$ cat config.mk
export PLATFORM = ihp-sg13g2
export DESIGN_NAME = seq_detect_param_flat
export DESIGN_NICKNAME = d
export VERILOG_FILES = /design/src/rtl/seq_det_pkg.sv /design/src/rtl/seq_detect_param_if.sv /design/src/rtl/sat_counter.sv /design/src/rtl/seq_detect_param.sv /design/src/flat_wrapper.sv
export SDC_FILE = /design/constraint.sdc
export NUM_CORES = 1
export LEC_CHECK = 0
export BUFFER_PORTS_ARGS = -buffer_cell sg13g2_buf_2
export CAP_MARGIN = 20
export CORE_MARGIN = 25
export CORE_UTILIZATION = 25
export CTS_CLUSTER_SIZE = 4
export DETAILED_ROUTE_END_ITERATION = 6
export GPL_TIMING_DRIVEN = 0
export PLACE_DENSITY = 0.4
export SYNTH_ARGS = -nofsm -noshare
export SYNTH_HDL_FRONTEND = slang
export SYNTH_SLANG_ARGS = --single-unit
$ cat constraint.sdc
create_clock -name clk -period 2.37 [get_ports clk]
set_input_delay 0.237 -clock clk [delete_from_list [all_inputs] [get_ports clk]]
set_output_delay 0.237 -clock clk [all_outputs]
set_load 0.05 [all_outputs]
$ cat src/rtl/seq_det_pkg.sv
// Shared definitions for the serial pattern detector family: limits, mode
// constants and a saturating increment used by counters in the FSM library.
package seq_det_pkg;

    localparam int PAT_LEN_MAX = 32;

    localparam int MODE_NONOVL = 0;
    localparam int MODE_OVL    = 1;

    // Returns value+1, but never exceeds limit.
    function automatic logic [31:0] sat_inc(input logic [31:0] value,
                                            input logic [31:0] limit);
        return (value >= limit) ? limit : value + 32'd1;
    endfunction

endpackage

$ cat src/rtl/seq_detect_param_if.sv
// Bus bundle for seq_detect_param: serial data, pattern reload, counter
// clear, plus the detect pulse and match counter coming back.
interface seq_detect_param_if #(
    parameter int PAT_LEN = 5,
    parameter int CNT_W   = 8
);
    logic               d;
    logic               d_vld;
    logic               cfg_we;
    logic [PAT_LEN-1:0] cfg_pat;
    logic               cnt_clr;
    logic               pd;
    logic [CNT_W-1:0]   match_cnt;
    logic               cnt_sat;

    modport master (
        output d, d_vld, cfg_we, cfg_pat, cnt_clr,
        input  pd, match_cnt, cnt_sat
    );

    modport slave (
        input  d, d_vld, cfg_we, cfg_pat, cnt_clr,
        output pd, match_cnt, cnt_sat
    );

endinterface

$ cat src/rtl/sat_counter.sv
// Saturating up-counter with synchronous clear; sat is registered and is
// high exactly while the value sits at all-ones.
module sat_counter
    import seq_det_pkg::*;
#(
    parameter int WIDTH = 8
) (
    input  logic             clk,
    input  logic             rst,
    input  logic             clr,
    input  logic             inc,
    output logic [WIDTH-1:0] value,
    output logic             sat
);

    localparam logic [WIDTH-1:0] MAX_VAL = {WIDTH{1'b1}};

    logic [WIDTH-1:0] value_q, value_d;
    logic             sat_q, sat_d;

    always_comb begin
        value_d = value_q;
        if (clr) begin
            value_d = '0;
        end else if (inc) begin
            value_d = WIDTH'(sat_inc(32'(value_q), 32'(MAX_VAL)));
        end
        sat_d = (value_d == MAX_VAL);
    end

    always_ff @(posedge clk) begin
        if (rst) begin
            value_q <= '0;
            sat_q   <= 1'b0;
        end else begin
            value_q <= value_d;
            sat_q   <= sat_d;
        end
    end

    assign value = value_q;
    assign sat   = sat_q;

endmodule

$ cat src/rtl/seq_detect_param.sv
// Parametrised serial pattern detector: compares a sliding window of valid
// input bits against a reloadable pattern and counts completed matches.
module seq_detect_param
    import seq_det_pkg::*;
#(
    parameter int                 PAT_LEN = 5,
    parameter logic [PAT_LEN-1:0] PATTERN = 5'b00101,
    parameter int                 OVERLAP = MODE_NONOVL,
    parameter int                 CNT_W   = 8
) (
    input  logic              clk,
    input  logic              rst,
    seq_detect_param_if.slave bus
);

    if (PAT_LEN < 2 || PAT_LEN > PAT_LEN_MAX) begin : g_bad_len
        $error("seq_detect_param: PAT_LEN out of range");
    end

    localparam int                FILL_W    = $clog2(PAT_LEN);
    localparam logic [FILL_W-1:0] FILL_MAX  = FILL_W'(PAT_LEN - 1);
    localparam bit                KEEP_HIST = (OVERLAP == MODE_OVL);

    logic [PAT_LEN-1:0] pat_q, pat_d;
    logic [PAT_LEN-2:0] hist_q, hist_d;
    logic [FILL_W-1:0]  fill_q, fill_d;
    logic               pd_q, pd_d;

    logic [PAT_LEN-1:0] window;
    logic               match;
    logic [CNT_W-1:0]   cnt_value;
    logic               cnt_sat_w;

    // The whole window is compared at once, so any partial prefix is
    // recovered exactly without a hand-built fallback state graph.
    always_comb begin
        pat_d  = pat_q;
        hist_d = hist_q;
        fill_d = fill_q;
        window = {hist_q, bus.d};
        match  = bus.d_vld && !bus.cfg_we && (fill_q == FILL_MAX) &&
                 (window == pat_q);

        if (bus.cfg_we) begin
            pat_d  = bus.cfg_pat;
            hist_d = '0;
            fill_d = '0;
        end else if (bus.d_vld) begin
            if (match && !KEEP_HIST) begin
                hist_d = '0;
                fill_d = '0;
            end else begin
                hist_d = window[PAT_LEN-2:0];
                fill_d = FILL_W'(sat_inc(32'(fill_q), 32'(FILL_MAX)));
            end
        end

        pd_d = match;
    end

    always_ff @(posedge clk) begin
        if (rst) begin
            pat_q  <= PATTERN;
            hist_q <= '0;
            fill_q <= '0;
            pd_q   <= 1'b0;
        end else begin
            pat_q  <= pat_d;
            hist_q <= hist_d;
            fill_q <= fill_d;
            pd_q   <= pd_d;
        end
    end

    sat_counter #(
        .WIDTH (CNT_W)
    ) u_match_cnt (
        .clk   (clk),
        .rst   (rst),
        .clr   (bus.cnt_clr),
        .inc   (match),
        .value (cnt_value),
        .sat   (cnt_sat_w)
    );

    assign bus.pd        = pd_q;
    assign bus.match_cnt = cnt_value;
    assign bus.cnt_sat   = cnt_sat_w;

endmodule

$ cat src/flat_wrapper.sv
// flat-port wrapper written by rule: the top's interface ports become plain ports
module seq_detect_param_flat import seq_det_pkg::*;
#(
    parameter int                 PAT_LEN = 5,
    parameter logic [PAT_LEN-1:0] PATTERN = 5'b00101,
    parameter int                 OVERLAP = MODE_NONOVL,
    parameter int                 CNT_W   = 8
)
  (clk, rst, bus_d, bus_d_vld, bus_cfg_we, bus_cfg_pat, bus_cnt_clr, bus_pd, bus_match_cnt, bus_cnt_sat);
  seq_detect_param_if #(.PAT_LEN(PAT_LEN), .CNT_W(CNT_W)) bus_i ();
  input  logic clk;
  input  logic rst;
  input wire logic [$bits(bus_i.d)-1:0] bus_d;
  input wire logic [$bits(bus_i.d_vld)-1:0] bus_d_vld;
  input wire logic [$bits(bus_i.cfg_we)-1:0] bus_cfg_we;
  input wire logic [$bits(bus_i.cfg_pat)-1:0] bus_cfg_pat;
  input wire logic [$bits(bus_i.cnt_clr)-1:0] bus_cnt_clr;
  output wire logic [$bits(bus_i.pd)-1:0] bus_pd;
  output wire logic [$bits(bus_i.match_cnt)-1:0] bus_match_cnt;
  output wire logic [$bits(bus_i.cnt_sat)-1:0] bus_cnt_sat;
  assign bus_i.d = bus_d;
  assign bus_i.d_vld = bus_d_vld;
  assign bus_i.cfg_we = bus_cfg_we;
  assign bus_i.cfg_pat = bus_cfg_pat;
  assign bus_i.cnt_clr = bus_cnt_clr;
  assign bus_pd = bus_i.pd;
  assign bus_match_cnt = bus_i.match_cnt;
  assign bus_cnt_sat = bus_i.cnt_sat;
  seq_detect_param #(.PAT_LEN(PAT_LEN), .PATTERN(PATTERN), .OVERLAP(OVERLAP), .CNT_W(CNT_W)) u_core (.clk(clk), .rst(rst), .bus(bus_i));
endmodule
After elaboration in Yosys (flattened, before gate mapping). Index checks and enable logic that the tools add are counted.

Flip-flop bits (word level): 22. Latch bits: 0. Memory bits (writable): 0. Bits in read-only memories: 0. Input port bits: 11. Output and inout bits: 10. Word-level logic and storage cells: 24. Memories: 0.

Add/subtract/negate cells: 2. Multiply operators: 0. Divide/modulo/power cells: 0. Magnitude comparators: 2. Equality and inequality tests: 3. Shift operators: 0. Multiplexer cells: 6. Bitwise operators: 0. Reduce and logical (&&, ||, !) cells: 5.

Operator list (count): $mux W8 (3); $add A8 B1 Y8 const B (1); $eq A8 B8 Y1 const B (1); $ge A8 B8 Y1 const B (1); $mux W3 (2); $eq A5 B5 Y1 (1); $mux W4 (1); $add A3 B1 Y3 const B (1); $eq A3 B3 Y1 const B (1); $ge A3 B3 Y1 const B (1); $logic_and A1 B1 Y1 (3); $reduce_or A2 Y1 (1); $logic_not A1 Y1 (1).

Longest topological paths before layout.
Depth after elaboration: 7. Mapped depth: 7. Depth with buffers taken out: 5.

Hierarchy. From an unflattened synthesis, not the netlist that was laid out.

Cell total of the unflattened synthesis: 123. Area, all modules: 2106.5 sq um.

By module, submodules not included: seq_detect_param (times used 1, cells each 69, area each 1224.7 sq um, seq. area each 636.9 sq um); sat_counter (times used 1, cells each 54, area each 881.8 sq um, seq. area each 440.9 sq um).

Least setup slack after synthesis. OpenSTA, ideal clock, no wires.

Kind: register -> register. Start: register u_core.u_match_cnt.value_q[5], in the netlist u_core.u_match_cnt.value[5]. End: register u_core.u_match_cnt.sat_q, in the netlist u_core.u_match_cnt.sat. Setup time: 0.137 ns. Arrival time: 0.968 ns. Data required time: 2.233 ns. Setup slack: 1.265 ns. Stages on the path, launching flop included: 6. Path buffers: 0. Period minus slack after synthesis: 1.105 ns. Cells stage by stage: dfrbpq_1 and3_1 and3_1 nand2_1 and3_1 nor4_2.

Longest elaborated chain between the ends: 5. Elaborated cells on any way between the ends: 6. Classes of those cells: add/sub: 1; order compare: 1; eq/ne: 1; mux: 3.

Ends and longest elaborated chain: start, declared (RTL line sat_counter.sv:18) `logic [WIDTH-1:0] value_q, value_d;`; start signal, assigned (RTL line sat_counter.sv:36) `value_q <= value_d;`; $add A8 B1 Y8 / $ge A8 B8 Y1 (equally long branches) (RTL line seq_det_pkg.sv:13) `return (value >= limit) ? limit : value + 32'd1;`; $mux W8 (RTL line seq_det_pkg.sv:13); $mux W8 (*) (RTL line sat_counter.sv:25) `end else if (inc) begin`; $mux W8 (*) (RTL line sat_counter.sv:23) `if (clr) begin`; $eq A8 B8 Y1 (*) (RTL line sat_counter.sv:28) `sat_d = (value_d == MAX_VAL);`; end signal, assigned (RTL line sat_counter.sv:37) `sat_q <= sat_d;`; end, declared (RTL line sat_counter.sv:19) `logic sat_q, sat_d;`.

Mark *: on every way between the ends. The rest lies on a longest branch, timed or not. A chain may end at the register's enable or synchronous reset.

Worst setup path after layout.
Start: register u_core.fill_q[2]. End: register u_core.u_match_cnt.sat_q, in the netlist u_core.u_match_cnt.sat.

Longest elaborated chain between the ends: 6.

Ends and longest elaborated chain: start, declared (RTL line seq_detect_param.sv:26) `logic [FILL_W-1:0] fill_q, fill_d;`; start signal, assigned (RTL line seq_detect_param.sv:70) `fill_q <= fill_d;`; $eq A3 B3 Y1 (RTL line seq_detect_param.sv:41) `match = bus.d_vld && !bus.cfg_we && (fill_q == FILL_MAX) &&`; $logic_and A1 B1 Y1 (2 in a row) (RTL line seq_detect_param.sv:41); $mux W8 (RTL line sat_counter.sv:25); $mux W8 (RTL line sat_counter.sv:23); $eq A8 B8 Y1 (RTL line sat_counter.sv:28).

No other way between the ends.

==> metrics.yaml <==
cells_and_area:
  nFillCells: 586
  n_antenna_cell: 0
  area_growth_pct: 20.0
  layout-drive-gt1-share: 0.179
  nNetsFinal: 190
  layout.cells.non_filler: 179
power_and_ir_drop:
  power.density_nw_per_um2: 271
  p_leak_nw: 367
  peakVddDrop_uv: 2780
  totalPowerFinal_w: 0.000707
routing:
  vias: 980
  route.detailed.drc: 0
  vias_per_cell: 5.47
  first_pass_iters: 4
  routedWlPerCell_um: 22.7
  drt_iter0_markers: 32
  routed_wl_um: 4060
  drtAntennaViolNets: 0
timing:
  finalMaxSlewViolations: 0
  setup_tns_ps: 0
  clock_skew_ps: 2.45
  hold_viol: 0
  setup_viol: 0
  min_period_over_period: 0.575
  drv_fanout: 0
  worst_pin_slew_ps: 196
  hold_ws_ps: 221
  rsz0062_at_grt: "no"
  final.min_clock_period_ps: 1360
  relSlewSlack: 0.922
  clock.fmax_mhz: 733
synthesis:
  ys_top_cells_by_count: "22 x dfrbpq_1, 13 x a21oi_1, 11 x nand2_1"
  synthCells: 128
  synth.distinct_cells: 28
  avgSynthCellArea_sq_um: 17.0
  yosys_warnings: 1
  synth_flop_cell: "dfrbpq_1"
  synth_top_cell_by_area: "dfrbpq_1"
  synthTopCellsByArea: "dfrbpq_1 50%, a21oi_1 5.4%, and3_1 4.7%"
  synth_area_sq_um: 2170
  yosysSeqAreaShare: 0.496
  synthDominantCellAreaShare: 0.496
  synth-seq-cells: 22
  yosysMostFrequentCell: "dfrbpq_1"
global_routing:
  grt.overflow.total: 0
  grt_pass1_wl_um: 6330
  grtUsageTotal: 0.0290
  antenna_found_initial: 0
  grt_max_degree: 9
  grt_pass1_vias: 1034
worst_setup_path:
  worst_setup_path_start_kind: "register"
  cp_slowest_cell: "dfrbpq_1"
  timing.setup.critical_path_class: "register to register"
  endpoint_kind: "register"
  critical_path_peak_fanout: 8
  cp_cell_sequence: "nor2b_2 > and3_1 > and3_2 > buf_8 > buf_1 > a22oi_1 > nor4_2"
  max_stage_delay_ps: 230
  crit_buf_inv: 2
  path_delay_family: "simple AND/OR/NAND/NOR gates"
  crit_required_ps: 2420
  cp.arrival_ps: 1410
clock_tree:
  htreeDepth: 2
  clock_latency_ps: 190
  cts_resized: 0
  clock_sinks: 22
  clkTransAtPathRegs_ps: 40
  root_buffer: "buf_4"
  cts_tree: "done"
  clock_path_buffers: 2
  cts_hold_buf: 0
  cts_setup_buffers: 0
  cts-buffers-inserted: 5
floorplan:
  core_sq_um: 8400
  ios: 21
  die_area_sq_um: 20500
  die-height_um: 143
  rows: 24
  die_width_um: 143
  start_util: 0.259
  num_tap_cells: 0
place:
  gp_congestion: 0.478
  dpl.cell_count: 172
  portBuffers: 18
  place_hpwl_um: 3230
flow_run:
  cap_violations: 0
outcome:
  status: "complete, no violations"
min_path:
  hp-class: "input pin to register"
-- worst register-to-register path: cells and delay by family (launching register included) --
kind | cells | stage delay [ps]
buf+inv | 2 | 250
simple gates | 4 | 600
flops | 1 | 230
compound gates | 1 | 150
-- flip-flops by register name, summed over array words and instances (netlist names) --
name and cells:
u_core.hist_q 4, u_core.bus.pd 1, u_core.pat_q 5, u_core.u_match_cnt.sat 1, u_core.fill_q 3, u_core.u_match_cnt.value 8
-- cells in the final DEF, fill, tap and decap left out, drive strengths merged --
master  Yosys  final
buf         7     35
and4        4      4
a22oi       2      2
xor2        2      2
nor3        9      9
tiehi       1     22
nor4        2      2
nand4       2      2
xnor2       3      3
and3        9      9
nand3       9      9
mux2        3      3
nor2b       2      2
o21ai       4      4
dfrbpq     22     22
nand2      11     11
and2        5      5
a21oi      14     14
inv         3      5
or2         4      4
nand2b      3      3
nor2        7      7
-- where the power goes --
part           internal (W)  switching, W   total, W
Sequential         0.000505    0.00000285   0.000507
Combinational     0.0000164     0.0000194  0.0000358
Clock             0.0000803     0.0000831   0.000164
Total              0.000601      0.000105   0.000707
-- worst paths after layout --
check              startpoint  depth (start not counted)  slack [ps]                     end
min reg2reg   u_core.pat_q[4]                          2         320         u_core.pat_q[4]
max          u_core.fill_q[2]                          7        1010  u_core.u_match_cnt.sat
min            bus_cfg_pat[3]                          3         220         u_core.pat_q[3]
max reg2reg  u_core.fill_q[2]                          7        1010  u_core.u_match_cnt.sat
-- cells by family after synthesis --
logic type	synth area share
flip-flops	0.496
XOR/XNOR	0.0334
multiplexers	0.0250
AND/OR/NAND/NOR	0.300
other	0.00334
AO/OA/AOI/OAI	0.0876
buffers and inverters	0.0551
-- per-layer routing --
layer	track usage	share of wire	vias to the layer above	wire length, um
Metal5	0	0.0017	-	7
Metal4	0	0.0022	2	9
Metal3	0.0501	0.46	8	1870
Metal2	0.0678	0.54	422	2170
Metal1	-	-	548	-
-- cell type report --
cell class	instances	area [sq um]	area share
buffer	7	103	0.0396
clock buffer	5	72.6	0.0278
clock inverter	2	10.9	0.00417
tie	22	160	0.0612
timing repair buffer	23	200	0.0765
inverter	3	16.3	0.00626
multi-input combinational	95	969	0.371
sequential	22	1080	0.413
-- stage by stage --
stage	utilization	area [sq um]	setup slack, ps
final	0.310	2610	1010
after global routing	0.310	2610	849
after CTS	0.310	2610	981
after detailed placement	0.301	2530	828
after global placement	0.296	2490	1160
after floorplan	-	2330	1270
Power figures use the tool's default switching activity.
